<file path="config.mk">
export PLATFORM = asap7
export DESIGN_NAME = led_top
export DESIGN_NICKNAME = d
export VERILOG_FILES = /design/src/rtl/led_pkg.sv /design/src/rtl/btn_debounce.sv /design/src/rtl/led_top.sv
export SDC_FILE = /design/constraint.sdc
export NUM_CORES = 1
export LEC_CHECK = 0
export BUFFER_PORTS_ARGS = -buffer_cell BUFx2_ASAP7_75t_R
export CAP_MARGIN = 20
export CORE_ASPECT_RATIO = 1.2
export CORE_UTILIZATION = 55
export CORNER = TC
export CTS_CLUSTER_SIZE = 28
export DETAILED_ROUTE_END_ITERATION = 10
export PLACE_DENSITY = 0.79
export SLEW_MARGIN = 20
export SYNTH_ARGS = -nofsm -noshare
export SYNTH_HDL_FRONTEND = slang
export SYNTH_SLANG_ARGS = --single-unit
export TNS_END_PERCENT = 30
</file>
<file path="constraint.sdc">
# times in ps, capacitances in fF
create_clock -name sclk -period 260 [get_ports sclk]
set_input_delay 39 -clock sclk [delete_from_list [all_inputs] [get_ports sclk]]
set_output_delay 39 -clock sclk [all_outputs]
set_load 2 [all_outputs]
</file>
<file path="src/rtl/led_pkg.sv">
// Shared widths and button index constants for the LED counter board.
// Every file of this block imports it.
package led_pkg;

  localparam int NUM_BTN   = 4;
  localparam int LED_W     = 4;

  localparam int BTN_INC   = 0;
  localparam int BTN_DEC   = 1;
  localparam int BTN_CLR   = 2;
  localparam int BTN_BLINK = 3;

  typedef logic [LED_W-1:0] led_t;

endpackage

</file>
<file path="src/rtl/btn_debounce.sv">
// Takes one raw push button through a synchronizer, a level debouncer and a
// rising-edge detector, producing a single-cycle press pulse.
module btn_debounce
  import led_pkg::*;
#(
  parameter int DB_CYCLES = 2
) (
  input  logic sclk,
  input  logic rst_n,
  input  logic btn,
  output logic press
);

  localparam int             CW      = $clog2(DB_CYCLES + 1);
  localparam logic [CW-1:0]  DB_LAST = CW'(DB_CYCLES - 1);

  logic          s1_q, s1_d;
  logic          s2_q, s2_d;
  logic          db_q, db_d;
  logic          db_dly_q, db_dly_d;
  logic [CW-1:0] dbcnt_q, dbcnt_d;

  // The debounced level only moves once s2 has disagreed with it for DB_CYCLES clocks in a row.
  always_comb begin
    s1_d     = btn;
    s2_d     = s1_q;
    db_dly_d = db_q;
    db_d     = db_q;
    dbcnt_d  = dbcnt_q;
    if (s2_q == db_q) begin
      dbcnt_d = '0;
    end else if (dbcnt_q == DB_LAST) begin
      db_d    = s2_q;
      dbcnt_d = '0;
    end else begin
      dbcnt_d = dbcnt_q + 1'b1;
    end
  end

  always_ff @(posedge sclk or negedge rst_n) begin
    if (!rst_n) begin
      s1_q     <= 1'b0;
      s2_q     <= 1'b0;
      db_q     <= 1'b0;
      db_dly_q <= 1'b0;
      dbcnt_q  <= '0;
    end else begin
      s1_q     <= s1_d;
      s2_q     <= s2_d;
      db_q     <= db_d;
      db_dly_q <= db_dly_d;
      dbcnt_q  <= dbcnt_d;
    end
  end

  assign press = db_q & ~db_dly_q;

endmodule

</file>
<file path="src/rtl/led_top.sv">
// Four-button LED counter: increment, decrement, clear and blink toggle,
// with the counter value shown on the LEDs, optionally blinking.
module led_top
  import led_pkg::*;
#(
  parameter int DB_CYCLES = 2,
  parameter int BLINK_DIV = 4
) (
  input  logic               sclk,
  input  logic               rst_n,
  input  logic [NUM_BTN-1:0] btn,
  output logic [LED_W-1:0]   led
);

  localparam int            PW        = $clog2(BLINK_DIV + 1);
  localparam logic [PW-1:0] PRESC_TOP = PW'(BLINK_DIV - 1);

  logic               rst_meta_q;
  logic               rst_sync_q;
  logic [NUM_BTN-1:0] press;
  led_t               cnt_q, cnt_d;
  logic               blink_en_q, blink_en_d;
  logic [PW-1:0]      presc_q, presc_d;
  logic               phase_q, phase_d;

  // Reset asserts immediately but releases only on a clock edge.
  always_ff @(posedge sclk or negedge rst_n) begin
    if (!rst_n) begin
      rst_meta_q <= 1'b0;
      rst_sync_q <= 1'b0;
    end else begin
      rst_meta_q <= 1'b1;
      rst_sync_q <= rst_meta_q;
    end
  end

  for (genvar i = 0; i < NUM_BTN; i++) begin : g_btn
    btn_debounce #(
      .DB_CYCLES (DB_CYCLES)
    ) u_btn_debounce (
      .sclk  (sclk),
      .rst_n (rst_sync_q),
      .btn   (btn[i]),
      .press (press[i])
    );
  end

  always_comb begin
    cnt_d = cnt_q;
    if (press[BTN_CLR]) begin
      cnt_d = '0;
    end else if (press[BTN_INC] && press[BTN_DEC]) begin
      cnt_d = cnt_q;
    end else if (press[BTN_INC]) begin
      cnt_d = cnt_q + 1'b1;
    end else if (press[BTN_DEC]) begin
      cnt_d = cnt_q - 1'b1;
    end
  end

  // The prescaler stays at zero on the enabling edge so the first dark half-period is full length.
  always_comb begin
    blink_en_d = blink_en_q ^ press[BTN_BLINK];
    presc_d    = presc_q;
    phase_d    = phase_q;
    if (!blink_en_q || !blink_en_d) begin
      presc_d = '0;
      phase_d = 1'b0;
    end else if (presc_q == PRESC_TOP) begin
      presc_d = '0;
      phase_d = ~phase_q;
    end else begin
      presc_d = presc_q + 1'b1;
    end
  end

  always_ff @(posedge sclk or negedge rst_sync_q) begin
    if (!rst_sync_q) begin
      cnt_q      <= '0;
      blink_en_q <= 1'b0;
      presc_q    <= '0;
      phase_q    <= 1'b0;
    end else begin
      cnt_q      <= cnt_d;
      blink_en_q <= blink_en_d;
      presc_q    <= presc_d;
      phase_q    <= phase_d;
    end
  end

  assign led = (!blink_en_q || phase_q) ? cnt_q : '0;

endmodule

</file>
<file path="asap7_excerpts/config.mk">
# From asap7/config.mk (excerpt)
# A value set with ?= is a default, which the design's own settings replace.
export DONT_USE_CELLS          = *x1p*_ASAP7* *xp*_ASAP7*
export DONT_USE_CELLS          += SDF* ICG*
export PLACE_DENSITY ?= 0.60
export MIN_ROUTING_LAYER       ?= M2
export MIN_CLK_ROUTING_LAYER   ?= M4
export MAX_ROUTING_LAYER       ?= M7
</file>
<file path="asap7_excerpts/tech.lef">
# From asap7/lef/asap7_tech_1x_201209.lef (excerpt)
LAYER M2
  TYPE ROUTING ;
  DIRECTION HORIZONTAL ;
  WIDTH 0.018 ;
  PITCH 0.045 0.036 ;
END M2
LAYER M3
  TYPE ROUTING ;
  DIRECTION VERTICAL ;
  PITCH 0.036 ;
  WIDTH 0.018 ;
END M3
LAYER M4
  TYPE ROUTING ;
  DIRECTION HORIZONTAL ;
  PITCH 0.048 ;
  WIDTH 0.024 ;
END M4
LAYER M5
  TYPE ROUTING ;
  DIRECTION VERTICAL ;
  PITCH 0.048 ;
  WIDTH 0.024 ;
END M5
LAYER M6
  TYPE ROUTING ;
  DIRECTION HORIZONTAL ;
  PITCH 0.064 ;
  WIDTH 0.032 ;
END M6
LAYER M7
  TYPE ROUTING ;
  DIRECTION VERTICAL ;
  PITCH 0.064 ;
  WIDTH 0.032 ;
  TYPE ROUTING ;
  DIRECTION VERTICAL ;
END M7
# From asap7/lef/asap7sc7p5t_28_R_1x_220121a.lef (excerpt)
SITE asap7sc7p5t
  CLASS CORE ;
  SIZE 0.054 BY 0.270 ;
END asap7sc7p5t
</file>
<file path="asap7_excerpts/setRC.tcl">
# From asap7/setRC.tcl (excerpt)
# kohm/um and fF/um, for estimates until the routed wires are extracted.
set_layer_rc -layer M2 -resistance 4.62311E-02 -capacitance 1.84542E-01
set_layer_rc -layer M3 -resistance 3.63251E-02 -capacitance 1.53955E-01
set_layer_rc -layer M4 -resistance 2.03083E-02 -capacitance 1.89434E-01
set_layer_rc -layer M5 -resistance 1.93005E-02 -capacitance 1.71593E-01
set_layer_rc -layer M6 -resistance 1.18619E-02 -capacitance 1.76146E-01
set_layer_rc -layer M7 -resistance 1.25311E-02 -capacitance 1.47030E-01
set_wire_rc -signal -resistance 3.23151E-02 -capacitance 1.73323E-01
set_wire_rc -clock -resistance 5.13971E-02 -capacitance 1.44549E-01
</file>
<file path="asap7_excerpts/cells.lib">
/* Excerpt of the cell library that the flow read, with its values unchanged. It holds, for a
   selection of cell families, the type with the most total area after synthesis (run 1). Some cells
   of the worst setup path after layout (run 1) are included. Delay tables are given for some arcs
   of that path, cut to the rows and columns near its slews and loads. All files have the units and
   conditions of the first. Everything else is left out. */
/* asap7/lib/NLDM/asap7sc7p5t_INVBUF_RVT_TT_nldm_220122.lib.gz */
library (asap7sc7p5t_INVBUF_RVT_TT_nldm_211120) {
  delay_model : table_lookup;
  capacitive_load_unit (1,ff);
  leakage_power_unit : "1pW";
  time_unit : "1ps";
  voltage_unit : "1V";
  input_threshold_pct_fall : 50;
  input_threshold_pct_rise : 50;
  nom_temperature : 25;
  nom_voltage : 0.7;
  output_threshold_pct_fall : 50;
  output_threshold_pct_rise : 50;
  slew_lower_threshold_pct_fall : 10;
  slew_lower_threshold_pct_rise : 10;
  slew_upper_threshold_pct_fall : 90;
  slew_upper_threshold_pct_rise : 90;
  operating_conditions (PVT_0P7V_25C) {
    process : 1;
    temperature : 25;
    voltage : 0.7;
  }
  lu_table_template (delay_template_7x7_x1) {
    variable_1 : input_net_transition;
    variable_2 : total_output_net_capacitance;
  }
  cell (BUFx2_ASAP7_75t_R) {
    area : 0.0729;
    pin (Y) {
      direction : output;
      function : "A";
      timing () {
        related_pin : "A";
        timing_sense : positive_unate;
        timing_type : combinational;
        cell_fall (delay_template_7x7_x1) {
          index_1 ("10, 20, 40");
          index_2 ("1.44, 2.88");
          values ( \
            "20.1543, 23.2247", \
            "23.8343, 26.8191", \
            "30.2713, 33.4216" \
          );
        }
      }
    }
    pin (A) {
      direction : input;
      capacitance : 0.534279;
    }
  }
  cell (INVx1_ASAP7_75t_R) {
    area : 0.04374;
    leakage_power () {
      value : 51.1588;
    }
    pin (Y) {
      direction : output;
      function : "!A";
      timing () {
        related_pin : "A";
        timing_sense : negative_unate;
        timing_type : combinational;
        cell_rise (delay_template_7x7_x1) {
          index_1 ("20, 40");
          index_2 ("0.72, 1.44, 2.88");
          values ( \
            "11.5932, 15.2686, 21.1646", \
            "15.6899, 20.6986, 28.2361" \
          );
        }
      }
    }
    pin (A) {
      direction : input;
      capacitance : 0.619928;
    }
  }
}
/* asap7/lib/NLDM/asap7sc7p5t_SEQ_RVT_TT_nldm_220123.lib */
library (asap7sc7p5t_SEQ_RVT_TT_nldm_220123) {
  lu_table_template (delay_template_7x7) {
    variable_1 : input_net_transition;
    variable_2 : total_output_net_capacitance;
  }
  cell (DFFASRHQNx1_ASAP7_75t_R) {
    area : 0.37908;
    leakage_power () {
      value : 288.555;
    }
    pin (QN) {
      direction : output;
      function : "IQN";
      timing () {
        related_pin : "CLK";
        timing_sense : non_unate;
        timing_type : rising_edge;
        cell_fall (delay_template_7x7) {
          index_1 ("20, 40");
          index_2 ("2.88, 5.76");
          values ( \
            "72.3062, 85.7377", \
            "77.9739, 91.4094" \
          );
        }
      }
    }
    pin (CLK) {
      direction : input;
      capacitance : 0.462899;
    }
    pin (D) {
      direction : input;
      capacitance : 0.561679;
    }
    pin (RESETN) {
      direction : input;
      capacitance : 0.73979;
    }
    pin (SETN) {
      direction : input;
      capacitance : 1.07945;
    }
    ff (IQN,IQNN) {
      clear : "!SETN";
      clocked_on : "CLK";
      next_state : "!D";
      preset : "!RESETN";
    }
  }
}
/* asap7/lib/NLDM/asap7sc7p5t_SIMPLE_RVT_TT_nldm_211120.lib.gz */
library (asap7sc7p5t_SIMPLE_RVT_TT_nldm_211120) {
  lu_table_template (delay_template_7x7_x1) {
    variable_1 : input_net_transition;
    variable_2 : total_output_net_capacitance;
  }
  cell (AND2x2_ASAP7_75t_R) {
    area : 0.08748;
    pin (Y) {
      direction : output;
      function : "(A * B)";
      timing () {
        related_pin : "B";
        timing_sense : positive_unate;
        timing_type : combinational;
        cell_rise (delay_template_7x7_x1) {
          index_1 ("5, 10, 20, 40");
          index_2 ("2.88, 5.76, 11.52");
          values ( \
            "22.9997, 29.2926, 41.028", \
            "24.6474, 30.9179, 42.684", \
            "27.6689, 33.958, 45.7099", \
            "32.8519, 39.2134, 50.9233" \
          );
        }
      }
    }
    pin (A) {
      direction : input;
      capacitance : 0.483326;
    }
    pin (B) {
      direction : input;
      capacitance : 0.526322;
    }
  }
  cell (NOR2x1_ASAP7_75t_R) {
    area : 0.08748;
    pin (Y) {
      direction : output;
      function : "(!A * !B)";
      timing () {
        related_pin : "B";
        timing_sense : negative_unate;
        timing_type : combinational;
        cell_fall (delay_template_7x7_x1) {
          index_1 ("10, 20, 40, 80");
          index_2 ("0.72, 1.44, 2.88");
          values ( \
            "9.06089, 11.5417, 16.4448", \
            "11.6821, 14.8341, 19.867", \
            "15.2783, 19.5744, 26.2043", \
            "20.1884, 25.9605, 35.1044" \
          );
        }
      }
    }
    pin (A) {
      direction : input;
      capacitance : 1.00136;
    }
    pin (B) {
      direction : input;
      capacitance : 1.01718;
    }
  }
  cell (XOR2x2_ASAP7_75t_R) {
    area : 0.16038;
    leakage_power () {
      value : 239.295;
    }
    pin (Y) {
      direction : output;
      function : "(A * !B) + (!A * B)";
    }
    pin (A) {
      direction : input;
      capacitance : 0.920837;
    }
    pin (B) {
      direction : input;
      capacitance : 0.972031;
    }
  }
}
</file>
Use of the excerpt's cells after synthesis (run 1)

Cells by type:

| cell type        | count | area (sq um) |
|---|---|---|
| DFFASRHQNx1      | 35    | 13.268 |
| XOR2x2           | 7     | 1.123 |
| INVx1            | 22    | 0.962 |
| AND2x2           | 10    | 0.875 |
| NOR2x1           | 9     | 0.787 |
| other types (16) | 35    | 3.660 |
| all cells        | 118   | 20.674 |

Worst setup path after layout (run 1), arc by arc

With extracted wires. A load is pins plus wire; the timer also models wire resistance, so a delay can differ from the table's value at that load.

Kind: flip-flop to output port
Clock arrival at the launching flip-flop: 50.9 ps

Arc by arc:

| cell type   | timing arc | transitions  | input wire delay (ps) | input transition (ps) | fanout | output load (fF) | arc delay (ps) | arrival at the output (ps) |
|---|---|---|---|---|---|---|---|---|
| DFFASRHQNx1 | CLK -> QN  | rise -> fall | 0.0                   | 30.7                  | 3      | 2.97             | 75.6           | 126.5 |
| INVx1       | A -> Y     | fall -> rise | 0.2                   | 39.2                  | 1      | 0.55             | 14.4           | 141.1 |
| AND2x2      | B -> Y     | rise -> rise | 0.0                   | 15.5                  | 4      | 4.44             | 29.5           | 170.6 |
| NOR2x1      | B -> Y     | rise -> fall | 0.4                   | 25.6                  | 1      | 0.57             | 11.9           | 183.0 |
| BUFx2       | A -> Y     | fall -> fall | 0.0                   | 19.3                  | 1      | 2.14             | 24.9           | 208.0 |

Arrival time: 208.2 ps
Required time: 221.0 ps
Path slack: 12.8 ps

==> Flow_metrics.wiki, run 1 <==
{| class="wikitable"
! Metric !! Value
|-
| Total internal power || 0.0003739 W
|-
| Setup slack of the critical path after layout || 12.79 ps
|-
| Setup repair after global routing missed its margin || no
|-
| Post-Route Skew || 4.177 ps
|-
| Final count of pins violating max slew || 0
|-
| Layout-stage area growth over the synthesis result || 25.60%
|-
| Number of placement rows || 24
|-
| Power per unit of standard cell area || 22200 nW/um2
|-
| Combinational group share of total power || 0.405
|-
| Worst Setup Slack post-DPL || 24.01 ps
|-
| YS warnings || 1
|-
| Number of DRC violations after detailed routing || 0
|-
| Critical Path Source Type || flop
|-
| Clock tree from TritonCTS || built
|-
| Origin of the critical flop-to-flop path || g_btn[0].u_btn_debounce.db_dly_d$_DFFE_PN0P_
|-
| Register area share after synthesis || 0.6417
|-
| Die Wd || 7.596 um
|-
| Final-stage net count || 188
|-
| Critical path class || flop to primary output
|-
| Area leader, netlist || DFFASRHQNx1_ASAP7_75t_R
|-
| Compound-cell area share of the yosys netlist || 0.04795
|-
| Maximum fanout along the worst path || 4
|-
| CTS Root Buffer Type || BUFx2_ASAP7_75t_R
|-
| Final-report hold violation count || 0
|-
| Resize count post-CTS || 0
|-
| Adder-cell share of the synthesized area || 0.009873
|-
| Leakage || 14.55 nW
|-
| Vias in the first global route || 1133
|-
| Cells taking the most area after synthesis || DFFASRHQNx1_ASAP7_75t_R (64%), XOR2x2_ASAP7_75t_R (5.4%), INVx1_ASAP7_75t_R (4.7%)
|-
| Initial core utilization || 0.5736
|-
| ANT cells || 0
|-
| Routability cong. || 0.5116
|-
| Peak VDD IR || 0.009789 V
|-
| Via total after detailed routing || 1132
|-
| Sinks on Clock Net || 35
|-
| Final wirelength || 258 um
|-
| GRT Resource Usage Total || 0.05409
|-
| Worst skew pair latency || 51 ps
|-
| Number of vias per cell after detailed routing || 4.922
|-
| H-tree levels || 2
|-
| Count of hold-fix buffers inserted at cts || 10
|-
| Dominant combinational cell family by area after synthesis || simple AND/OR/NAND/NOR gates
|-
| Setup_tns || 0 ps
|-
| Number of buffers inserted during clock tree synthesis || 5
|-
| Number of setup violations in the final report || 0
|-
| Clk buf depth || 2
|-
| Period utilization || 0.9508
|-
| Mean cell area of the mapped netlist || 0.1752 um2
|-
| Xor/xnor share of the synthesized area || 0.07828
|-
| IO Count || 10
|-
| Per-cell routed wire length || 1.122 um
|-
| Cell count after synthesis || 118
|-
| DIE AREA || 66.20 um2
|-
| Global route overflow || 0
|-
| Relative slew slack || 0.6658
|-
| Largest net degree at the start of global routing || 34
|-
| Switching fraction of total power || 0.3513
|-
| Drt pass-1 iters || 2
|-
| Post-CTS clock slew at the launch and capture registers of the worst setup and hold paths || 31 ps
|-
| Crit path launch || blink_en_q$_DFF_PN0_
|-
| Reported max-cap violation count || 0
|-
| Minimum clock period || 247.2 ps
|-
| Transition time at the pin with the least slew margin || 107.0 ps
|-
| Post-synthesis simple-gate area fraction || 0.1664
|-
| Combined area of all synthesized cells || 20.67 um2
|-
| Vert. Die Dim || 8.715 um
|-
| Power share of the sequential group || 0.420
|-
| Share of cells above drive strength 1 || 0.3242
|-
| Run status || finished clean
|-
| Half-perimeter wire length of the detailed placement result || 200.9 um
|-
| Number of distinct standard cells referenced by the synthesized netlist || 21
|-
| Count of buffers inserted at the top-level ports || 9
|-
| Area fraction of the dominant cell type after synthesis || 0.6417
|-
| Endpoint required time on the critical path || 221 ps
|-
| Initial detailed-routing violation count || 21
|-
| Switching pwr || 0.0002026 W
|-
| Portion of total power attributed to the clock network || 0.175
|-
| Worst min-delay path category || input port to asynchronous set/reset pin
|-
| CP endpoint kind || primary output
|-
| Data arrival time of the critical path || 208 ps
|-
| First-pass GRT wire length || 464 um
|-
| Core outline area || 36.04 um2
|-
| Postcts setup bufs || 0
|-
| Number of storage elements in the synthesis netlist || 35
|-
| Number of nets still failing antenna checks after routing || 0
|-
| Fmax || 4.045 GHz
|}
[cell families (layout without fill, tap and decap cells)]
family	count (synthesis)	count (layout)
compound gates	9	9
other cells	1	36
simple gates	38	38
buf+inv	24	53
flops	35	35
xor+xnor	10	10
fa+ha+maj	1	1
[worst paths after layout]
kind / end / slack, ps / depth (start not counted)
max in group asynchronous: g_btn[1].u_btn_debounce.db_dly_d$_DFFE_PN0P_ / 147 / 2
min in group sclk: g_btn[2].u_btn_debounce.s1_q$_DFF_PN0_ / 17 / 3
min reg2reg: g_btn[0].u_btn_debounce.s2_q$_DFF_PN0_ / 46 / 1
min: rst_sync_q$_DFF_PN0_ / 17 / 4
max reg2reg: cnt_q[2]$_DFFE_PN0P_ / 23 / 6
max: led[2] / 13 / 4
[power groups by stage]
stage | registers (W) | logic [W] | clock network, W
global route | 0.000245 | 0.000245 | 0.000107
floorplan | 0.000242 | 0.000206 | 0
CTS | 0.000243 | 0.000235 | 0.000103
detailed placement | 0.000248 | 0.000231 | 0
finish | 0.000242 | 0.000233 | 0.000101
global placement | 0.000245 | 0.000223 | 0
[worst max-delay path, stage by stage, from the launching register on]
cell                     delay [ps]
DFFASRHQNx1_ASAP7_75t_R          76
INVx1_ASAP7_75t_R                14
AND2x2_ASAP7_75t_R               30
NOR2x1_ASAP7_75t_R               12
BUFx2_ASAP7_75t_R                25
[Yosys cell counts]
cell / instances
AND3x2_ASAP7_75t_R: 2
OAI21x1_ASAP7_75t_R: 2
INVx4_ASAP7_75t_R: 1
DFFASRHQNx1_ASAP7_75t_R: 35
NOR2x1_ASAP7_75t_R: 9
FAx1_ASAP7_75t_R: 1
TIEHIx1_ASAP7_75t_R: 1
OA211x2_ASAP7_75t_R: 2
OA21x2_ASAP7_75t_R: 4
NAND2x1_ASAP7_75t_R: 3
XOR2x2_ASAP7_75t_R: 7
XNOR2x1_ASAP7_75t_R: 1
OR3x1_ASAP7_75t_R: 3
AND2x2_ASAP7_75t_R: 10
INVx1_ASAP7_75t_R: 22
AND5x1_ASAP7_75t_R: 1
INVx2_ASAP7_75t_R: 1
NAND2x2_ASAP7_75t_R: 1
XNOR2x2_ASAP7_75t_R: 2
AOI21x1_ASAP7_75t_R: 1
AND3x1_ASAP7_75t_R: 9
[per-stage QoR]
step | area (um2) | instances | power (W) | hold WS, ps | util
3_3_place_gp | 24.35 | 211 | 0.0004680 | 31.22 | 0.6756
5_1_grt | 25.97 | 230 | 0.0005975 | 11.81 | 0.7205
2_1_floorplan | 22.21 | 153 | 0.0004471 | 17.84 | -
3_5_place_dp | 24.35 | 211 | 0.0004783 | 31.43 | 0.6756
4_1_cts | 25.89 | 229 | 0.0005801 | 0.1825 | 0.7184
6_report | 25.97 | 230 | 0.0005765 | 16.89 | 0.7205
[registers in the layout (all words and copies together), names as in the netlist]
| register | count |
|---|---|
| g_btn.u_btn_debounce.dbcnt_q | 8 |
| cnt_q | 4 |
| g_btn.u_btn_debounce.db_dly_d | 4 |
| g_btn.u_btn_debounce.db_dly_q | 4 |
| g_btn.u_btn_debounce.s1_q | 4 |
| g_btn.u_btn_debounce.s2_q | 4 |
| presc_q | 3 |
| blink_en_q | 1 |
| phase_q | 1 |
| rst_meta_q | 1 |
| rst_sync_q | 1 |
[layout by cell type (no fill, tap or decap), drive strengths merged]
cell type,count
AND2,10
AND3,11
AND5,1
AOI21,1
BUF,28
DFFASRHQN,35
FA,1
INV,25
NAND2,4
NOR2,9
OA21,4
OA211,2
OAI21,2
OR3,3
TIEHI,36
XNOR2,3
XOR2,7
[routing by layer]
layer,wire (um),track usage
M7,0,0
M6,0,0
M5,5,0.01873
M4,18,0.02721
M3,148,0.1187
M2,85,0.09859
[area by class of cell]
class / instances / area (um2)
Sequential cell: 35 / 13.27
Fill cell: 163 / 10.07
Multi-Input combinational cell: 58 / 6.255
Tie cell: 36 / 1.575
Timing Repair Buffer: 21 / 1.545
Tap cell: 48 / 1.400
Inverter: 24 / 1.108
Clock buffer: 7 / 0.7436
Clock inverter: 1 / 0.07290
(Power assumes the default switching activity.)
==> run 2: changes to the inputs <==
CELL_PAD_IN_SITES_DETAIL_PLACEMENT = 1   (was default)
CELL_PAD_IN_SITES_GLOBAL_PLACEMENT = 2   (was default)
CORE_UTILIZATION = 43   (was 55)
PLACE_DENSITY = 0.84   (was 0.79)
==> run 2 against run 1 <==
Hold slack lost 12 ps. Worst setup slack better by 1.3 ps. Power fell by 0.68%. Core utilization down 15 points. Critical path type unchanged.
==> Flow_metrics.wiki, run 2 (same netlist as run 1, synthesis figures left out) <==
{| class="wikitable"
! Metric !! Value
|-
| Routability cong. || 0.4979
|-
| Length of routed wiring on M2 || 94 um
|-
| Worst-path cell chain || INVx1, AND2x2, NOR2x1, BUFx2
|-
| First-pass GRT wire length || 509 um
|-
| Peak per-stage delay on the critical path || 75 ps
|-
| Portion of total power attributed to the clock network || 0.171
|-
| Clock tree from TritonCTS || built
|-
| Minimum clock period || 245.9 ps
|-
| Most common cell after layout, fill and taps aside || TIEHIx1_ASAP7_75t_R
|-
| Worst min-delay path category || input port to asynchronous set/reset pin
|-
| Combinational group share of total power || 0.405
|-
| Worst setup endpoint || led[2]
|-
| Number of fill cells in the layout || 317
|-
| Total internal power || 0.0003727 W
|-
| Post-Route Skew || 3.986 ps
|-
| Endpoint required time on the critical path || 221 ps
|-
| Via total after detailed routing || 1104
|-
| Final cell utilization of the core || 0.5702
|-
| Number of vias per cell after detailed routing || 4.698
|-
| Number of nets still failing antenna checks after routing || 0
|-
| Vert. Die Dim || 9.595 um
|-
| Critical Path Source Type || flop
|-
| Largest register by flop count || g_btn.u_btn_debounce.dbcnt_q
|-
| Number of setup violations in the final report || 0
|-
| Endpoint of the worst-slack reg-to-reg timing path || cnt_q[2]$_DFFE_PN0P_
|-
| Count of buffers inserted at the top-level ports || 9
|-
| GRT Resource Usage Total || 0.05305
|-
| Relative slew slack || 0.7678
|-
| Power share of the sequential group || 0.424
|-
| Setup_tns || 0 ps
|-
| Clk buf depth || 2
|-
| Layout-stage area growth over the synthesis result || 25.95%
|-
| IO Count || 10
|-
| Drt pass-1 iters || 2
|-
| Sinks on Clock Net || 35
|-
| Buffers and inverters on the worst path || 2
|-
| Switching fraction of total power || 0.3491
|-
| DR WL M3 || 166 um
|-
| Initial detailed-routing violation count || 8
|-
| Top routing layer in use || M5
|-
| CP endpoint kind || primary output
|-
| Top Family by Delay on Critical Path || flip-flops
|-
| Core outline area || 45.66 um2
|-
| Largest net degree at the start of global routing || 26
|-
| R2R Setup Slk || 21 ps
|-
| Leakage || 14.40 nW
|-
| Number of stages on the worst setup path || 4
|-
| Cell with the largest stage delay on the worst path || DFFASRHQNx1_ASAP7_75t_R
|-
| Most frequent cells in the layout || TIEHIx1_ASAP7_75t_R (36), DFFASRHQNx1_ASAP7_75t_R (35), BUFx2_ASAP7_75t_R (25)
|-
| Worst skew pair latency || 50 ps
|-
| Post-CTS clock slew at the launch and capture registers of the worst setup and hold paths || 30 ps
|-
| ANT cells || 0
|-
| Per-cell routed wire length || 1.230 um
|-
| Resize count post-CTS || 0
|-
| Global route overflow || 0
|-
| Overall power || 0.0005726 W
|-
| Initial core utilization || 0.4527
|-
| Final count of pins violating max slew || 0
|-
| CTS Root Buffer Type || BUFx2_ASAP7_75t_R
|-
| Peak VDD IR || 0.003459 V
|-
| Fmax || 4.067 GHz
|-
| Period utilization || 0.9457
|-
| Setup repair after global routing missed its margin || no
|-
| Number of buffers inserted during clock tree synthesis || 5
|-
| Final-stage net count || 187
|-
| Worst Reg2Reg Path Length in Cells || 6
|-
| Critical path class || flop to primary output
|-
| Final-report hold violation count || 0
|-
| Switching pwr || 0.0001999 W
|-
| Number of flip-flops in the largest register || 8
|-
| Maximum fanout along the worst path || 4
|-
| Reported max-cap violation count || 0
|-
| Transition time at the pin with the least slew margin || 74.32 ps
|-
| Run status || finished clean
|-
| Number of placement rows || 27
|-
| Power per unit of standard cell area || 21990 nW/um2
|-
| H-tree levels || 2
|-
| Half-perimeter wire length of the detailed placement result || 213.4 um
|-
| Wire length on M4 || 18 um
|-
| Number of DRC violations after detailed routing || 0
|-
| Vias in the first global route || 1221
|-
| Data arrival time of the critical path || 207 ps
|-
| DIE AREA || 79.92 um2
|-
| Origin of the critical flop-to-flop path || g_btn[0].u_btn_debounce.db_dly_d$_DFFE_PN0P_
|-
| Die Wd || 8.329 um
|-
| Final wirelength || 289 um
|-
| Share of cells above drive strength 1 || 0.3204
|-
| Crit path launch || blink_en_q$_DFF_PN0_
|}
-- run 2: changes by cell type in the layout (fill, tap and decap cells not counted) --
cell,delta
BUFx10_ASAP7_75t_R,-1
BUFx8_ASAP7_75t_R,+1
INVx3_ASAP7_75t_R,-1
-- run 2: worst min-delay path by stage --
| stage | startpoint | to |
|---|---|---|
| floorplan | rst_n | rst_meta_q$_DFF_PN0_ |
| global placement | rst_n | rst_sync_q$_DFF_PN0_ |
| detailed placement | rst_n | rst_sync_q$_DFF_PN0_ |
| CTS | rst_n | rst_sync_q$_DFF_PN0_ |
| global route | rst_n | rst_meta_q$_DFF_PN0_ |
| finish | rst_n | rst_meta_q$_DFF_PN0_ |
-- run 2: area by class of cell --
cell class	instances	area, um2	area share
sequential	35	13.27	0.5095
multi-input combinational	58	6.255	0.2402
tap	54	1.575	0.06047
tie	36	1.575	0.06047
timing repair buffer	20	1.473	0.05655
inverter	24	1.108	0.04255
clock buffer	8	0.7873	0.03024
-- run 2: what timing repair did --
item                                    in CTS  in global routing
setup buffers                                0                  0
hold endpoints to repair                     6                  0
endpoints found under the setup margin       0                  0
hold buffers                                10                  0
-- run 2: worst register-to-register path, stage delays in order (launching register included) --
cell and delay [ps]:
DFFASRHQNx1_ASAP7_75t_R 78, INVx4_ASAP7_75t_R 14, NAND2x2_ASAP7_75t_R 21, FAx1_ASAP7_75t_R 25
XOR2x2_ASAP7_75t_R 40, OR3x1_ASAP7_75t_R 17, AND3x2_ASAP7_75t_R 27
-- run 2: through the flow --
step / setup WS [ps] / cells / instance area (um2) / hold WS, ps
CTS: 10.92 / 235 / 26.04 / 0.6862
detailed placement: 24.12 / 217 / 24.52 / 31.45
global route: 2.901 / 235 / 26.04 / 0.1115
finish: 14.12 / 235 / 26.04 / 5.033
global placement: 31.02 / 217 / 24.52 / 31.22
floorplan: 34.36 / 153 / 22.21 / 17.84
-- run 2: power groups by stage --
| stage | logic [W] | registers [W] | clock network (W) |
|---|---|---|---|
| 2_1_floorplan | 0.000206 | 0.000242 | 0 |
| 3_3_place_gp | 0.000225 | 0.000246 | 0 |
| 3_5_place_dp | 0.000230 | 0.000248 | 0 |
| 4_1_cts | 0.000233 | 0.000244 | 0.000100 |
| 5_1_grt | 0.000244 | 0.000247 | 0.000106 |
| 6_report | 0.000232 | 0.000243 | 0.0000981 |
-- run 2: layer usage --
layer / vias to the layer above / track usage
M6: 0 / 0
M7: - / 0
M5: 0 / 0.02095
M2: 619 / 0.09069
M1: 440 / -
M4: 7 / 0.02218
M3: 38 / 0.1240
==> run 3: changes to the inputs <==
CORE_ASPECT_RATIO = 2   (was 1.2)
==> run 3 against run 2 <==
Sequential share of layout area shrank 1.3 points. Critical path depth did not move. First-iteration DRC count grew to 3.6 times the previous value. Hold slack got worse by 0.79 ps. Routed wire length down 4.8%. Largest cell class unchanged. Power rose by 0.22%. Combinational power increased by 2%. Largest power group unchanged.
==> Flow_metrics.wiki, run 3 (same netlist as run 1, synthesis figures left out) <==
{| class="wikitable"
! Metric !! Value
|-
| Run status || finished clean
|-
| Die Wd || 6.903 um
|-
| Vias in the first global route || 1178
|-
| CTS Root Buffer Type || BUFx2_ASAP7_75t_R
|-
| Final wirelength || 275 um
|-
| Fmax || 4.050 GHz
|-
| Clk buf depth || 2
|-
| Post-Route Skew || 4.947 ps
|-
| Peak VDD IR || 0.007116 V
|-
| Largest net degree at the start of global routing || 19
|-
| Most frequent cells in the layout || TIEHIx1_ASAP7_75t_R (36), DFFASRHQNx1_ASAP7_75t_R (35), BUFx2_ASAP7_75t_R (25)
|-
| First-pass GRT wire length || 495 um
|-
| Drt pass-1 iters || 2
|-
| Critical Path Source Type || flop
|-
| Number of setup violations in the final report || 0
|-
| Half-perimeter wire length of the detailed placement result || 213.2 um
|-
| Endpoint required time on the critical path || 221 ps
|-
| Period utilization || 0.9497
|-
| Number of placement rows || 36
|-
| Largest register by flop count || g_btn.u_btn_debounce.dbcnt_q
|-
| Initial detailed-routing violation count || 29
|-
| Core outline area || 47.24 um2
|-
| Reported max-cap violation count || 0
|-
| Most common cell after layout, fill and taps aside || TIEHIx1_ASAP7_75t_R
|-
| Relative slew slack || 0.8316
|-
| GRT Resource Usage Total || 0.04765
|-
| Transition time at the pin with the least slew margin || 53.89 ps
|-
| Worst min-delay path category || input port to asynchronous set/reset pin
|-
| Maximum fanout along the worst path || 4
|-
| H-tree levels || 2
|-
| Share of cells above drive strength 1 || 0.3279
|-
| IO Count || 10
|-
| DIE AREA || 81.50 um2
|-
| Initial core utilization || 0.4376
|-
| Number of nets still failing antenna checks after routing || 0
|-
| Minimum clock period || 246.9 ps
|-
| Number of buffers inserted during clock tree synthesis || 5
|-
| Layout-stage area growth over the synthesis result || 29.34%
|-
| Post-Layout Inst Area || 26.74 um2
|-
| Final count of pins violating max slew || 0
|-
| Count of hold-fix buffers inserted at cts || 8
|-
| Count of buffers inserted at the top-level ports || 9
|-
| Final cell utilization of the core || 0.5660
|-
| Resize count post-CTS || 0
|-
| Worst Setup Slack post-DPL || 27.03 ps
|-
| Setup_tns || 0 ps
|-
| Vert. Die Dim || 11.81 um
|-
| Final-report hold violation count || 0
|-
| CP endpoint kind || primary output
|-
| Final-stage net count || 189
|-
| Postcts setup bufs || 0
|-
| Setup repair after global routing missed its margin || no
|-
| Number of vias per cell after detailed routing || 4.322
|-
| Setup slack of the critical path after layout || 13.09 ps
|-
| Routability cong. || 0.5108
|-
| Total placed instance area || 25.22 um2
|-
| Number of DRC violations after detailed routing || 0
|-
| Sinks on Clock Net || 35
|-
| Post-CTS clock slew at the launch and capture registers of the worst setup and hold paths || 31 ps
|-
| Via total after detailed routing || 1102
|-
| Leakage || 14.62 nW
|-
| Global route overflow || 0
|-
| ANT cells || 0
|-
| Worst skew pair latency || 52 ps
|-
| Data arrival time of the critical path || 208 ps
|-
| Power per unit of standard cell area || 21460 nW/um2
|-
| Clock tree from TritonCTS || built
|-
| Per-cell routed wire length || 1.078 um
|-
| Number of flip-flops in the largest register || 8
|-
| Critical path class || flop to primary output
|}
==> run 3: changes by cell type in the layout (fill, tap and decap cells not counted) <==
cell,change
BUFx3_ASAP7_75t_R,+2
==> run 3: report_power, final <==
group / total [W] / internal (W) / switching [W]
Combinational: 0.000236 / 0.000127 / 0.000108
Clock: 0.0000987 / 0.0000489 / 0.0000498
Sequential: 0.000240 / 0.000199 / 0.0000405
==> run 3: path summary, 6_finish.rpt <==
path | to | start | slack (ps) | depth (start not counted)
worst max-delay path | led[1] | blink_en_q$_DFF_PN0_ | 13 | 4
worst min-delay path | rst_sync_q$_DFF_PN0_ | rst_n | 4 | 3
worst max register to register | cnt_q[2]$_DFFE_PN0P_ | g_btn[0].u_btn_debounce.db_dly_d$_DFFE_PN0P_ | 25 | 6
worst min register to register | g_btn[1].u_btn_debounce.s2_q$_DFF_PN0_ | g_btn[1].u_btn_debounce.s1_q$_DFF_PN0_ | 41 | 1
max in group asynchronous | g_btn[3].u_btn_debounce.db_dly_q$_DFF_PN0_ | rst_sync_q$_DFF_PN0_ | 166 | 2
min in group sclk | g_btn[3].u_btn_debounce.s1_q$_DFF_PN0_ | btn[3] | 18 | 3
==> run 3: metrics by stage <==
step                std cells  hold slack [ps]  total power, W
finish                    255            4.243       0.0005739
global route              255            1.350       0.0005976
CTS                       253           0.3745       0.0005788
detailed placement        237            31.59       0.0004801
global placement          237            31.51       0.0004762
floorplan                 153            17.84       0.0004471
==> run 3: worst max-delay path: stages, from the launching register on <==
cell and delay [ps]:
DFFASRHQNx1_ASAP7_75t_R 75, INVx1_ASAP7_75t_R 14, AND2x2_ASAP7_75t_R 29, NOR2x1_ASAP7_75t_R 12
BUFx2_ASAP7_75t_R 25
==> run 3: area by class of cell <==
cell class | instances | area (um2)
Multi-Input combinational cell | 58 | 6.255
Clock buffer | 8 | 0.7873
Inverter | 24 | 1.108
Sequential cell | 35 | 13.27
Timing Repair Buffer | 22 | 1.648
Tie cell | 36 | 1.575
Tap cell | 72 | 2.100
Fill cell | 330 | 20.50
==> run 3: metal layers <==
metal,track usage,wire length [um],up-vias
M1,-,-,444
M2,0.08583,102,623
M3,0.1062,151,27
M4,0.01499,11,8
M5,0.02497,9,0
M6,0,0,0
M7,0,0,-
